==> src/rtl/board_pkg.sv <==
// -----------------------------------------------------------------------------
// board_pkg
// Shared types and constants for the 8x8 board display path (cursor
// controller, rectangle generator, game logic).
//   GRID_N       : board edge length in cells
//   coord_t      : cell coordinate (column or row), 0..7
//   dir_t        : cursor move direction, also used as the index of the
//                  per-direction button/step vectors
//   rpt_state_t  : per-direction auto-repeat FSM state
//   sel_state_t  : select-event handshake FSM state
// -----------------------------------------------------------------------------
package board_pkg;

    localparam int GRID_N = 8;

    typedef logic [2:0] coord_t;

    typedef enum logic [1:0] {
        UP    = 2'd0,
        DOWN  = 2'd1,
        LEFT  = 2'd2,
        RIGHT = 2'd3
    } dir_t;

    typedef enum logic [1:0] {
        IDLE = 2'd0,
        HOLD = 2'd1,
        RPT  = 2'd2
    } rpt_state_t;

    typedef enum logic {
        SIDLE = 1'b0,
        SPEND = 1'b1
    } sel_state_t;

endpackage : board_pkg

==> src/rtl/board_cursor_if.sv <==
// -----------------------------------------------------------------------------
// board_cursor_if
// Valid/ready channel carrying the "cell selected" event from the cursor
// controller to the game logic.
//   sel_valid : event pending (producer -> consumer)
//   sel_x     : captured column, stable while sel_valid is 1
//   sel_y     : captured row, stable while sel_valid is 1
//   sel_ready : consumer accepts the event (consumer -> producer)
// Modports: master = event producer (board_cursor), slave = consumer.
// -----------------------------------------------------------------------------
interface board_cursor_if;
    import board_pkg::*;

    logic   sel_valid;
    coord_t sel_x;
    coord_t sel_y;
    logic   sel_ready;

    modport master (
        output sel_valid,
        output sel_x,
        output sel_y,
        input  sel_ready
    );

    modport slave (
        input  sel_valid,
        input  sel_x,
        input  sel_y,
        output sel_ready
    );

endinterface : board_cursor_if

==> src/rtl/board_cursor_btn_debounce.sv <==
// -----------------------------------------------------------------------------
// btn_debounce
// Conditions one raw asynchronous push-button: 2-flop synchronizer, then a
// counter that accepts a new level only after DEBOUNCE_CYCLES consecutive
// samples that disagree with the current level. Any agreeing sample in
// between reloads the counter.
//   clk, rst_n : clock, asynchronous active-low reset
//   btn_raw    : raw active-high button
//   level      : debounced level (registered)
//   press      : one-cycle pulse, asserted in the first cycle level reads 1
// -----------------------------------------------------------------------------
module btn_debounce #(
    parameter int DEBOUNCE_CYCLES = 250000
) (
    input  logic clk,
    input  logic rst_n,
    input  logic btn_raw,
    output logic level,
    output logic press
);

    localparam int CNT_W = (DEBOUNCE_CYCLES > 1) ? $clog2(DEBOUNCE_CYCLES + 1) : 1;
    localparam logic [CNT_W-1:0] CNT_LAST = CNT_W'(DEBOUNCE_CYCLES - 1);

    logic             sync1_r;
    logic             sync2_r;
    logic             level_r;
    logic             press_r;
    logic [CNT_W-1:0] cnt_r;

    // Synchronizer, debounce counter, level and press-pulse registers.
    always_ff @(posedge clk or negedge rst_n) begin
        if (!rst_n) begin
            sync1_r <= 1'b0;
            sync2_r <= 1'b0;
            level_r <= 1'b0;
            press_r <= 1'b0;
            cnt_r   <= '0;
        end else begin
            sync1_r <= btn_raw;
            sync2_r <= sync1_r;
            if (sync2_r != level_r) begin
                if (cnt_r == CNT_LAST) begin
                    // Last disagreeing sample: flip level; pulse only on 0->1.
                    level_r <= sync2_r;
                    press_r <= sync2_r;
                    cnt_r   <= '0;
                end else begin
                    press_r <= 1'b0;
                    cnt_r   <= cnt_r + CNT_W'(1);
                end
            end else begin
                press_r <= 1'b0;
                cnt_r   <= '0;
            end
        end
    end

    assign level = level_r;
    assign press = press_r;

endmodule : btn_debounce

==> src/rtl/board_cursor.sv <==
// -----------------------------------------------------------------------------
// board_cursor
// Cursor/selection controller for the 8x8 board display. Five raw buttons
// are debounced; up/down/left/right move the cursor modulo 8, select emits a
// valid/ready "cell selected" event carrying the cursor cell at press time.
//   clk, rst_n                  : pixel clock, asynchronous active-low reset
//   btn_up/down/left/right/sel  : raw asynchronous active-high buttons
//   pos_x, pos_y                : registered cursor column/row
//   sel (board_cursor_if.master): sel_valid/sel_x/sel_y out, sel_ready in
// Configuration macro BOARD_CURSOR_AUTOREPEAT_EN: when defined, each
// direction auto-repeats (first repeat REPEAT_DELAY cycles after the press,
// then every REPEAT_RATE cycles); when undefined, one step per press.
// -----------------------------------------------------------------------------
module board_cursor
    import board_pkg::*;
#(
    parameter int DEBOUNCE_CYCLES = 250000,
    parameter int REPEAT_DELAY    = 12500000,
    parameter int REPEAT_RATE     = 3125000
) (
    input  logic                clk,
    input  logic                rst_n,
    input  logic                btn_up,
    input  logic                btn_down,
    input  logic                btn_left,
    input  logic                btn_right,
    input  logic                btn_sel,
    output coord_t              pos_x,
    output coord_t              pos_y,
    board_cursor_if.master      sel
);

    logic [3:0] raw_s;
    logic [3:0] lvl_s;
    logic [3:0] press_s;
    logic [3:0] step_s;
    logic       sel_press_s;
    logic       unused_sel_level_s;

    coord_t     pos_x_r;
    coord_t     pos_y_r;
    coord_t     sel_x_r;
    coord_t     sel_y_r;
    logic       sel_valid_r;
    sel_state_t sel_state_r;

    assign raw_s[UP]    = btn_up;
    assign raw_s[DOWN]  = btn_down;
    assign raw_s[LEFT]  = btn_left;
    assign raw_s[RIGHT] = btn_right;

    for (genvar d = 0; d < 4; d++) begin : g_dir_db
        btn_debounce #(.DEBOUNCE_CYCLES(DEBOUNCE_CYCLES)) u_db (
            .clk     (clk),
            .rst_n   (rst_n),
            .btn_raw (raw_s[d]),
            .level   (lvl_s[d]),
            .press   (press_s[d])
        );
    end

    btn_debounce #(.DEBOUNCE_CYCLES(DEBOUNCE_CYCLES)) u_db_sel (
        .clk     (clk),
        .rst_n   (rst_n),
        .btn_raw (btn_sel),
        .level   (unused_sel_level_s),
        .press   (sel_press_s)
    );

`ifdef BOARD_CURSOR_AUTOREPEAT_EN
    localparam int RPT_MAX = (REPEAT_DELAY > REPEAT_RATE) ? REPEAT_DELAY : REPEAT_RATE;
    localparam int RPT_W   = (RPT_MAX > 1) ? $clog2(RPT_MAX + 1) : 1;
    localparam logic [RPT_W-1:0] DELAY_CNT = RPT_W'(REPEAT_DELAY);
    localparam logic [RPT_W-1:0] RATE_CNT  = RPT_W'(REPEAT_RATE);

    for (genvar d = 0; d < 4; d++) begin : g_rpt
        rpt_state_t       state_r;
        logic [RPT_W-1:0] cnt_r;   // cycles since press (HOLD) / last step (RPT)

        // Per-direction auto-repeat FSM; cnt_r reads 1 in the cycle after a step.
        always_ff @(posedge clk or negedge rst_n) begin
            if (!rst_n) begin
                state_r <= IDLE;
                cnt_r   <= '0;
            end else begin
                case (state_r)
                    IDLE: begin
                        if (press_s[d]) begin
                            state_r <= HOLD;
                            cnt_r   <= RPT_W'(1);
                        end else begin
                            cnt_r   <= '0;
                        end
                    end
                    HOLD: begin
                        if (!lvl_s[d]) begin
                            state_r <= IDLE;
                            cnt_r   <= '0;
                        end else if (cnt_r == DELAY_CNT) begin
                            state_r <= RPT;
                            cnt_r   <= RPT_W'(1);
                        end else begin
                            cnt_r   <= cnt_r + RPT_W'(1);
                        end
                    end
                    RPT: begin
                        if (!lvl_s[d]) begin
                            state_r <= IDLE;
                            cnt_r   <= '0;
                        end else if (cnt_r == RATE_CNT) begin
                            cnt_r   <= RPT_W'(1);
                        end else begin
                            cnt_r   <= cnt_r + RPT_W'(1);
                        end
                    end
                    default: begin
                        state_r <= IDLE;
                        cnt_r   <= '0;
                    end
                endcase
            end
        end

        assign step_s[d] = press_s[d]
                         | ((state_r == HOLD) && lvl_s[d] && (cnt_r == DELAY_CNT))
                         | ((state_r == RPT)  && lvl_s[d] && (cnt_r == RATE_CNT));
    end
`else
    logic unused_repeat_cfg_s;

    assign step_s              = press_s;
    assign unused_repeat_cfg_s = ^{lvl_s, REPEAT_DELAY[0], REPEAT_RATE[0]};
`endif

    // Cursor position: opposite steps on one axis cancel; 3-bit wrap gives modulo 8.
    always_ff @(posedge clk or negedge rst_n) begin
        if (!rst_n) begin
            pos_x_r <= 3'd0;
            pos_y_r <= 3'd0;
        end else begin
            case ({step_s[RIGHT], step_s[LEFT]})
                2'b01:   pos_x_r <= pos_x_r - 3'd1;
                2'b10:   pos_x_r <= pos_x_r + 3'd1;
                default: pos_x_r <= pos_x_r;
            endcase
            case ({step_s[DOWN], step_s[UP]})
                2'b01:   pos_y_r <= pos_y_r - 3'd1;
                2'b10:   pos_y_r <= pos_y_r + 3'd1;
                default: pos_y_r <= pos_y_r;
            endcase
        end
    end

    // Select handshake FSM; captures the pre-move cursor, drops presses while pending.
    always_ff @(posedge clk or negedge rst_n) begin
        if (!rst_n) begin
            sel_state_r <= SIDLE;
            sel_valid_r <= 1'b0;
            sel_x_r     <= 3'd0;
            sel_y_r     <= 3'd0;
        end else begin
            case (sel_state_r)
                SIDLE: begin
                    if (sel_press_s) begin
                        sel_state_r <= SPEND;
                        sel_valid_r <= 1'b1;
                        sel_x_r     <= pos_x_r;
                        sel_y_r     <= pos_y_r;
                    end else begin
                        sel_valid_r <= 1'b0;
                    end
                end
                SPEND: begin
                    if (sel.sel_ready) begin
                        sel_state_r <= SIDLE;
                        sel_valid_r <= 1'b0;
                    end else begin
                        sel_valid_r <= 1'b1;
                    end
                end
                default: begin
                    sel_state_r <= SIDLE;
                    sel_valid_r <= 1'b0;
                end
            endcase
        end
    end

    assign pos_x         = pos_x_r;
    assign pos_y         = pos_y_r;
    assign sel.sel_valid = sel_valid_r;
    assign sel.sel_x     = sel_x_r;
    assign sel.sel_y     = sel_y_r;

endmodule : board_cursor

==> src/flat_wrapper.sv <==
// flat-port wrapper written by rule: the top's interface ports become plain ports
module board_cursor_flat import board_pkg::*;
#(
    parameter int DEBOUNCE_CYCLES = 250000,
    parameter int REPEAT_DELAY    = 12500000,
    parameter int REPEAT_RATE     = 3125000
)
  (clk, rst_n, btn_up, btn_down, btn_left, btn_right, btn_sel, pos_x, pos_y, sel_sel_valid, sel_sel_x, sel_sel_y, sel_sel_ready);
  board_cursor_if sel_i ();
  input  logic clk;
  input  logic rst_n;
  input  logic btn_up;
  input  logic btn_down;
  input  logic btn_left;
  input  logic btn_right;
  input  logic btn_sel;
  output coord_t pos_x;
  output coord_t pos_y;
  output wire logic [$bits(sel_i.sel_valid)-1:0] sel_sel_valid;
  output wire logic [$bits(sel_i.sel_x)-1:0] sel_sel_x;
  output wire logic [$bits(sel_i.sel_y)-1:0] sel_sel_y;
  input wire logic [$bits(sel_i.sel_ready)-1:0] sel_sel_ready;
  assign sel_sel_valid = sel_i.sel_valid;
  assign sel_sel_x = sel_i.sel_x;
  assign sel_sel_y = sel_i.sel_y;
  assign sel_i.sel_ready = sel_sel_ready;
  board_cursor #(.DEBOUNCE_CYCLES(DEBOUNCE_CYCLES), .REPEAT_DELAY(REPEAT_DELAY), .REPEAT_RATE(REPEAT_RATE)) u_core (.clk(clk), .rst_n(rst_n), .btn_up(btn_up), .btn_down(btn_down), .btn_left(btn_left), .btn_right(btn_right), .btn_sel(btn_sel), .pos_x(pos_x), .pos_y(pos_y), .sel(sel_i));
endmodule
==> config.mk <==
export PLATFORM = asap7
export DESIGN_NAME = board_cursor_flat
export DESIGN_NICKNAME = d
export VERILOG_FILES = /design/src/rtl/board_pkg.sv /design/src/rtl/board_cursor_if.sv /design/src/rtl/board_cursor_btn_debounce.sv /design/src/rtl/board_cursor.sv /design/src/flat_wrapper.sv
export SDC_FILE = /design/constraint.sdc
export NUM_CORES = 1
export LEC_CHECK = 0
export BUFFER_PORTS_ARGS = -buffer_cell BUFx2_ASAP7_75t_R
export CORE_AREA = 2 2 19.2 14.3
export CORNER = WC
export CTS_BUF_LIST = BUFx2_ASAP7_75t_R
export DETAILED_ROUTE_END_ITERATION = 10
export DIE_AREA = 0 0 21.2 16.3
export GPL_ROUTABILITY_DRIVEN = 0
export HOLD_SLACK_MARGIN = 3.0
export SYNTH_ARGS = -nofsm -noshare
export SYNTH_HDL_FRONTEND = slang
export SYNTH_SLANG_ARGS = --single-unit
==> constraint.sdc <==
# times in ps, capacitances in fF
create_clock -name clk -period 584 [get_ports clk]
set_input_delay 87.6 -clock clk [delete_from_list [all_inputs] [get_ports clk]]
set_output_delay 87.6 -clock clk [all_outputs]
set_load 5 [all_outputs]
==> qor.txt, run 1 <==
# rows = 44
cell mode on critical path = OR5x1
antenna-violating nets left = 0
critical path's largest stage delay = 132 ps
Area growth, synth to finish = 12.4%
Critical Path Start Type = flop
R2R Setup Slk = 115 ps
Die H = 16.3 um
Slew HR = 0.521
xor-xnor portion of the synthesized cell area = 0.0453
R2R depth = 4
Yosys reg bits = 123
hold slack final = 18.0 ps
Critical-path top delay cell = DFFASRHQNx1
first-pass GRT wire length = 2.60 mm
status = complete, no violations
yosys warns = 1
Post-CTS Setup Bufs = 0
Mapped Cells = 600
Leak = 971 nW
adder-cell share of the synthesized area = 0
Vias/cell = 7.08
final setup vio count = 0
CTS root buffer = BUFx2
Final nets = 764
Slew Viols, Final = 0
number of port buffers = 20
min Tclk post-route = 469 ps
CTS Buffer Depth = 2
fin crit share = 0.802
Critical Path Source = u_core.u_db_sel.cnt_r[0]
DP Wirelength = 1.06 mm
TNS Setup = 0 ps
Worst-Margin Slew = 153 ps
GRT Total Usage = 0.0560
routed vias = 6066
Sink Count = 123
Worst Setup End Kind = flop
total gr overflow = 0
vias in the first global route = 5412
synth top area cells = DFFASRHQNx1 51%, AND3x1 5.5%, OR3x1 4.8%
placed cells = 804
CTS tree = built
WS Path Type = flop to flop
RSZ-0062 raised after global routing = no
Critical Path Fanout Max = 8
WP buf/inv = 0
WP data required = 708 ps
Worst-path clk slew = 58 ps
peak supply drop = 0.779 mV
hold_buf cts = 20
final core occ = 0.509
First DRT Iteration DRCs = 197
Fmax achieved = 2130 MHz
Critical R2R Capture = u_core.u_db_sel.cnt_r[15]
crit path cell chain = OR5x1, OR5x1, OA21x2, OA211x2
pin count of the biggest net entering global routing = 45
arrival time worst endpoint = 592 ps
largest delay contributor family on the critical path = simple AND/OR/NAND/NOR gates
PwrDens = 2440 nW/um^2
CP Capture Point = u_core.u_db_sel.cnt_r[15]
final clock skew = 15.9 ps
Synth top area share = 0.507
HP Class = input pin to asynchronous set/reset pin
I/O Pins = 21
largest area contributor in the netlist = DFFASRHQNx1
Yosys cell types = 29
Commonest cells post-synth = 123 x DFFASRHQNx1, 69 x INVx1, 58 x AND3x1
DRT Wirelength = 1.54 mm
most frequent cell after synthesis = DFFASRHQNx1
drt pass-1 iters = 4
TritonCTS buffer count = 17
area of the die = 346 sq um
share of cells above drive strength 1 = 0.213
Synth Flop Type = DFFASRHQNx1
simple-gate portion of the synthesized area = 0.290
Initial Util = 0.453
CTS resizes = 0
Post-Syn Area = 92.0 sq um
H-tree levels = 4
Core Footprint = 203 sq um
fin cells = 857
Hold Fails Final Rpt = 0
FF-to-FF Start = u_core.u_db_sel.cnt_r[0]
Worst-Skew Late Latency = 133 ps
DR DRC count = 0
fraction of registers with async set/reset = 1.00
syn_area_per_cell = 0.153 sq um
post-synthesis compound-gate area fraction = 0.100
# diodes = 0
Crit. path cell count = 4
Die X-Extent = 21.2 um
main combinational cell family by area after synthesis = simple AND/OR/NAND/NOR gates
# Max-Cap Violations = 0
sequential area share after synthesis = 0.507
wire length per cell = 1.80 um
layout make-up:
class,count,area (sq um)
fill,1075,99.9
sequential,123,46.6
multi-input combinational,378,40.1
tie,123,5.38
timing repair buffer,44,3.34
inverter,69,3.02
tap,88,2.57
clock buffer,17,1.24
clock inverter,15,1.24
how the worst min path moves through the flow:
stage,startpoint,endpoint,slack [ps],depth (start not counted)
2_1_floorplan,rst_n,u_core.g_dir_db[0].u_db.cnt_r[0],59,0
3_3_place_gp,u_core.g_dir_db[3].u_db.sync1_r,u_core.g_dir_db[3].u_db.sync2_r,69,1
3_5_place_dp,u_core.u_db_sel.sync1_r,u_core.u_db_sel.sync2_r,69,1
4_1_cts,sel_sel_ready,u_core.sel_state_r,4,4
5_1_grt,btn_down,u_core.g_dir_db[1].u_db.sync1_r,7,4
6_report,rst_n,u_core.g_dir_db[0].u_db.cnt_r[7],18,3
state kept, by name (all words and copies together) (netlist names), 3 cells and up:
register / flops
u_core.g_dir_db.u_db.sync2_r: 4
u_core.sel.sel_y: 3
u_core.g_dir_db.u_db.level: 4
u_core.pos_x: 3
u_core.sel.sel_x: 3
u_core.u_db_sel.cnt_r: 18
u_core.g_dir_db.u_db.cnt_r: 72
u_core.g_dir_db.u_db.press: 4
u_core.pos_y: 3
u_core.g_dir_db.u_db.sync1_r: 4
cells in the final DEF (no fill, tap or decap):
cell and instances:
OR4x1 32, OR4x2 3, XOR2x2 12, INVx1 69
INVx3 5, OR2x2 15, NOR3x1 11, OA211x2 9
AO31x2 8, NAND2x1 35, DFFASRHQNx1 123, BUFx5 3
XNOR2x2 14, AND2x2 13, INVx5 4, NOR2x1 14
AND5x1 3, INVx4 4, AO21x1 10, OR3x1 51
OR5x1 11, OR2x4 1, OAI21x1 26, AOI21x1 10
BUFx2 58, AND4x1 26, NAND3x1 3, INVx2 2
OR5x2 1, AND3x1 58, TIEHIx1 123, OA21x2 12
worst reg2reg max path: stages, from the launching register on:
cell	delay, ps
DFFASRHQNx1	132
OR5x1	121
OR5x1	89
OA21x2	57
OA211x2	64
report_power, final:
group / internal [W] / switching, W / total (W)
Combinational: 0.00000706 / 0.0000134 / 0.0000212
Clock: 0.0000332 / 0.0000794 / 0.000113
Sequential: 0.000115 / 0.00000368 / 0.000119
routing by layer:
layer,global-route usage,vias to the layer above,wire length (um)
M1,-,2283,-
M2,0.146,3473,699
M3,0.0979,289,697
M4,0.0184,21,122
M5,0.0128,0,23
M6,0,0,0
M7,0,-,0
cells by family after synthesis:
kind of cell | count (synthesis)
AOI/OAI and AO/OA | 75
xor gates and xnor gates | 26
buffers and inverters | 98
DFF | 123
other | 1
and+or+nand+nor | 277
stage by stage:
step                      instance area (sq um)  total power (W)  worst slack [ps]
after detailed placement                   99.5         0.000142               119
after global routing                        103         0.000264               105
after global placement                     99.5         0.000142               127
after CTS                                   103         0.000255               116
final                                       103         0.000253               115
after floorplan                            97.4         0.000136               131
Power figures use the tool's default switching activity.
==> run 2, diff against run 1 <==
==> constraint.sdc (replaced) <==
# times in ps, capacitances in fF
create_clock -name clk -period 385 [get_ports clk]
set_input_delay 57.75 -clock clk [delete_from_list [all_inputs] [get_ports clk]]
set_output_delay 57.75 -clock clk [all_outputs]
set_load 5 [all_outputs]
==> run 2 against run 1 <==
Compared with the run above:
- the flow now finishes with violations (negative setup slack)
- clock power increased by 43%
- clock skew decreased by 3.1 ps
- first-iteration DRC count decreased by 19%
- critical path type unchanged
- critical endpoint is now u_core.u_db_sel.cnt_r[10]
- register-to-register slack got worse by 130 ps
- largest cell class unchanged
==> qor.txt, run 2 (same netlist as run 1, synthesis figures left out) <==
# rows = 44
# diodes = 0
WS Path Type = flop to flop
Hold Crit Depth = 5
failing checks = negative setup slack
antenna-violating nets left = 0
PwrDens = 3310 nW/um^2
DRT Wirelength = 1.76 mm
CTS tree = built
TNS Setup = -148 ps
FF-to-FF Start = u_core.u_db_sel.cnt_r[2]
min Tclk post-route = 400 ps
TritonCTS buffer count = 17
Worst-Skew Late Latency = 128 ps
commonest non-fill, non-tap cells in the layout = 182 x BUFx2, 123 x DFFASRHQNx1, 123 x TIEHIx1
I/O Pins = 21
HP Class = input pin to flop
final clock skew = 12.8 ps
Hold Fails Final Rpt = 0
Worst-Margin Slew = 124 ps
Leak = 1260 nW
Largest Register = u_core.g_dir_db.u_db.cnt_r
Worst Min Path Start = btn_left
Core Footprint = 203 sq um
routed vias = 6758
wire length per cell = 1.73 um
Critical Path Start Type = flop
WP data required = 484 ps
H-tree levels = 4
Top Registers = u_core.g_dir_db.u_db.cnt_r: 72 flops, u_core.u_db_sel.cnt_r: 18 flops
Fmax achieved = 2500 MHz
Largest register FFs = 72
Place WS = -18.4 ps
DP Wirelength = 1.21 mm
final setup vio count = 24
GRT Total Usage = 0.0616
# Max-Cap Violations = 0
Critical Path Fanout Max = 6
arrival time worst endpoint = 500 ps
R2R depth = 5
most common cell after layout, fill and taps aside = BUFx2
Initial Util = 0.453
share of cells above drive strength 1 = 0.358
Area growth, synth to finish = 27.1%
First DRT Iteration DRCs = 160
Slew Viols, Final = 0
M3 wire len = 822 um
Vias/cell = 6.65
Worst Hold Path EP = u_core.g_dir_db[2].u_db.sync1_r
Pwr Total = 0.000387 W
fin crit share = 1.04
first-pass GRT wire length = 2.85 mm
CTS Buffer Depth = 2
RSZ-0062 raised after global routing = yes
DR WL M4 = 146 um
DR top layer = M5
R2R Setup Slk = -15 ps
Critical Path Source = u_core.u_db_sel.cnt_r[2]
drt pass-1 iters = 4
routed length on M2 = 757 um
area of the die = 346 sq um
Critical R2R Capture = u_core.u_db_sel.cnt_r[10]
total gr overflow = 0
Die X-Extent = 21.2 um
vias in the first global route = 6130
Worst-path clk slew = 58 ps
Die H = 16.3 um
pin count of the biggest net entering global routing = 52
peak supply drop = 1.69 mV
CTS root buffer = BUFx2
Sink Count = 123
Slew HR = 0.612
setup slack after layout = -15.5 ps
DR DRC count = 0
number of port buffers = 20
Worst Setup End Kind = flop
status = finished, violations left
Final nets = 924
run 2: final cells by class:
| class | instances | area [sq um] |
|---|---|---|
| Fill cell | 1067 | 86.4 |
| Sequential cell | 123 | 46.6 |
| Multi-Input combinational cell | 379 | 40.8 |
| Timing Repair Buffer | 203 | 16.2 |
| Tie cell | 123 | 5.38 |
| Inverter | 69 | 3.08 |
| Tap cell | 88 | 2.57 |
| Clock buffer | 19 | 1.39 |
| Clock inverter | 13 | 0.948 |
run 2: how the worst max path moves through the flow:
stage	depth (start not counted)	endpoint	slack, ps
after global routing	4	u_core.u_db_sel.cnt_r[15]	-22
final	5	u_core.u_db_sel.cnt_r[10]	-15
after floorplan	6	u_core.u_db_sel.cnt_r[15]	-59
after CTS	5	u_core.u_db_sel.cnt_r[10]	-17
after detailed placement	5	u_core.u_db_sel.cnt_r[17]	-18
after global placement	5	u_core.u_db_sel.cnt_r[17]	-6
run 2: what timing repair did:
item	4_1_cts	5_1_grt
setup buffers	15	32
gates cloned	0	2
hold buffers	28	0
pin swaps	16	30
endpoints found under the setup margin	35	63
endpoints found under the hold margin	57	0
run 2: metrics by stage:
stage | util | instances | hold WS, ps | area, sq um
finish | 0.575 | 1017 | 22.3 | 117
detailed placement | 0.529 | 908 | 64.7 | 108
CTS | 0.558 | 983 | 15.3 | 113
floorplan | - | 722 | 29.5 | 97.8
global route | 0.575 | 1017 | 6.61 | 117
global placement | 0.529 | 908 | 64.5 | 108
run 2: critical path, cell delays in order, from the launching register on:
cell         delay, ps
DFFASRHQNx1        104
OR5x1              100
BUFx3               44
OR4x2               67
NAND2x1             19
AND3x1              38
run 2: per-layer routing:
metal	global-route usage	up-vias
M5	0.0149	0
M1	-	2603
M4	0.0188	35
M6	0	0
M3	0.112	345
M2	0.155	3775
M7	0	-
run 2: where the power goes:
group | internal, W | switching (W)
clock | 0.0000492 | 0.000113
combinational | 0.0000197 | 0.0000262
sequential | 0.000174 | 0.00000297
==> run 3, diff against run 2 <==
--- a/config.mk
+++ b/config.mk
@@ -13,6 +13,7 @@
 export DIE_AREA = 0 0 21.2 16.3
 export GPL_ROUTABILITY_DRIVEN = 0
 export HOLD_SLACK_MARGIN = 3.0
+export MAX_ROUTING_LAYER = M5
 export SYNTH_ARGS = -nofsm -noshare
 export SYNTH_HDL_FRONTEND = slang
 export SYNTH_SLANG_ARGS = --single-unit
==> run 3 against run 2 <==
Compared with the run above:
- the run still ends with negative setup slack unresolved
- sequential power about the same
- clock skew increased by 1.2 ps
- clock power about the same
- combinational power decreased by 3%
- sequential share of layout area rose by 0.26 points
- core utilization shrank 0.37 points
- worst hold slack lost 2.1 ps
- wire length fell by 2.1%
- critical endpoint unchanged
- largest cell class unchanged
==> qor.txt, run 3 (same netlist as run 1, synthesis figures left out) <==
Critical Path Start Type = flop
Largest register FFs = 72
failing checks = negative setup slack
hold slack final = 20.1 ps
first-pass GRT wire length = 2.82 mm
status = finished, violations left
commonest non-fill, non-tap cells in the layout = 174 x BUFx2, 123 x DFFASRHQNx1, 123 x TIEHIx1
First DRT Iteration DRCs = 203
Place WS = -17.9 ps
DP Wirelength = 1.20 mm
WP data required = 486 ps
Slew HR = 0.634
share of cells above drive strength 1 = 0.351
fin cells = 1007
DRT Wirelength = 1.72 mm
Worst-Margin Slew = 117 ps
PwrDens = 3330 nW/um^2
final setup vio count = 18
peak supply drop = 1.28 mV
Worst-path clk slew = 61 ps
arrival time worst endpoint = 500 ps
setup slack after layout = -14.3 ps
GRT Total Usage = 0.0789
Leak = 1250 nW
routed vias = 6716
area of the die = 346 sq um
CTS Buffer Depth = 2
# rows = 44
Hold Fails Final Rpt = 0
Area growth, synth to finish = 26.2%
Worst-Skew Late Latency = 130 ps
RSZ-0062 raised after global routing = yes
TritonCTS buffer count = 17
Final nets = 914
Die H = 16.3 um
total gr overflow = 0
most common cell after layout, fill and taps aside = BUFx2
HP Class = input pin to asynchronous set/reset pin
Critical Path Fanout Max = 6
Core Footprint = 203 sq um
# diodes = 0
number of port buffers = 20
CTS tree = built
Placed Area = 108 sq um
CTS root buffer = BUFx2
wire length per cell = 1.71 um
DR DRC count = 0
vias in the first global route = 6146
pin count of the biggest net entering global routing = 52
Sink Count = 123
Top Registers = u_core.g_dir_db.u_db.cnt_r: 72 flops, u_core.u_db_sel.cnt_r: 18 flops
I/O Pins = 21
Vias/cell = 6.67
Fmax achieved = 2500 MHz
fin crit share = 1.04
placed cells = 908
final clock skew = 14.0 ps
Die X-Extent = 21.2 um
drt pass-1 iters = 4
antenna-violating nets left = 0
min Tclk post-route = 399 ps
Worst Setup End Kind = flop
H-tree levels = 4
WS Path Type = flop to flop
Initial Util = 0.453
Slew Viols, Final = 0
final instance area = 116 sq um
Largest Register = u_core.g_dir_db.u_db.cnt_r
Pwr Total = 0.000387 W
# Max-Cap Violations = 0
-- run 3: changes by cell type in the layout (fill, tap and decap cells not counted), sizes merged --
cell  delta
BUF      -9
OR4      -1
-- run 3: path summary, 6_finish.rpt --
kind	startpoint	endpoint	slack [ps]	cells past startpoint
hold / removal	rst_n	u_core.u_db_sel.sync1_r	20	5
min in group clk	btn_left	u_core.g_dir_db[2].u_db.sync1_r	20	5
max in group asynchronous	rst_n	u_core.u_db_sel.cnt_r[15]	287	5
setup reg to reg	u_core.u_db_sel.cnt_r[2]	u_core.u_db_sel.cnt_r[10]	-14	5
setup / recovery	u_core.u_db_sel.cnt_r[2]	u_core.u_db_sel.cnt_r[10]	-14	5
hold reg to reg	u_core.g_dir_db[0].u_db.sync1_r	u_core.g_dir_db[0].u_db.sync2_r	55	1
-- run 3: timing repair --
action                                 4_1_cts  5_1_grt
hold buffers                                28        0
pin swaps                                   14       27
setup buffers                               15       23
endpoints found under the hold margin       57        0
setup endpoints to repair                   37       56
gates cloned                                 0        1
-- run 3: worst max-delay path: stages (launching register included) --
cell,delay [ps]
DFFASRHQNx1,104
OR5x1,100
BUFx3,44
OR4x2,67
NAND2x1,19
AND3x1,38
-- run 3: final cells by class --
type / instances / area (sq um)
Fill cell: 1050 / 87.2
Sequential cell: 123 / 46.6
Multi-Input combinational cell: 378 / 40.6
Timing Repair Buffer: 194 / 15.6
Tie cell: 123 / 5.38
Inverter: 69 / 3.08
Tap cell: 88 / 2.57
Clock buffer: 19 / 1.39
Clock inverter: 13 / 0.962
-- run 3: metal layers --
layer | vias to the layer above | GRT usage | wire length (um)
M1 | 2580 | - | -
M2 | 3804 | 0.150 | 750
M3 | 310 | 0.115 | 815
M4 | 22 | 0.0153 | 129
M5 | 0 | 0.0148 | 23
M6 | 0 | - | 0
M7 | - | - | 0
-- run 3: per-stage QoR --
step | utilization | TNS [ps]
final | 0.571 | -110
after global routing | 0.571 | -399
after CTS | 0.559 | -108
after detailed placement | 0.529 | -99.6
after global placement | 0.529 | -28.7
after floorplan | - | -373
-- run 3: power breakdown --
part / internal, W / switching (W)
combinational: 0.0000186 / 0.0000257
sequential: 0.000174 / 0.00000300
clock: 0.0000498 / 0.000114
total: 0.000243 / 0.000143
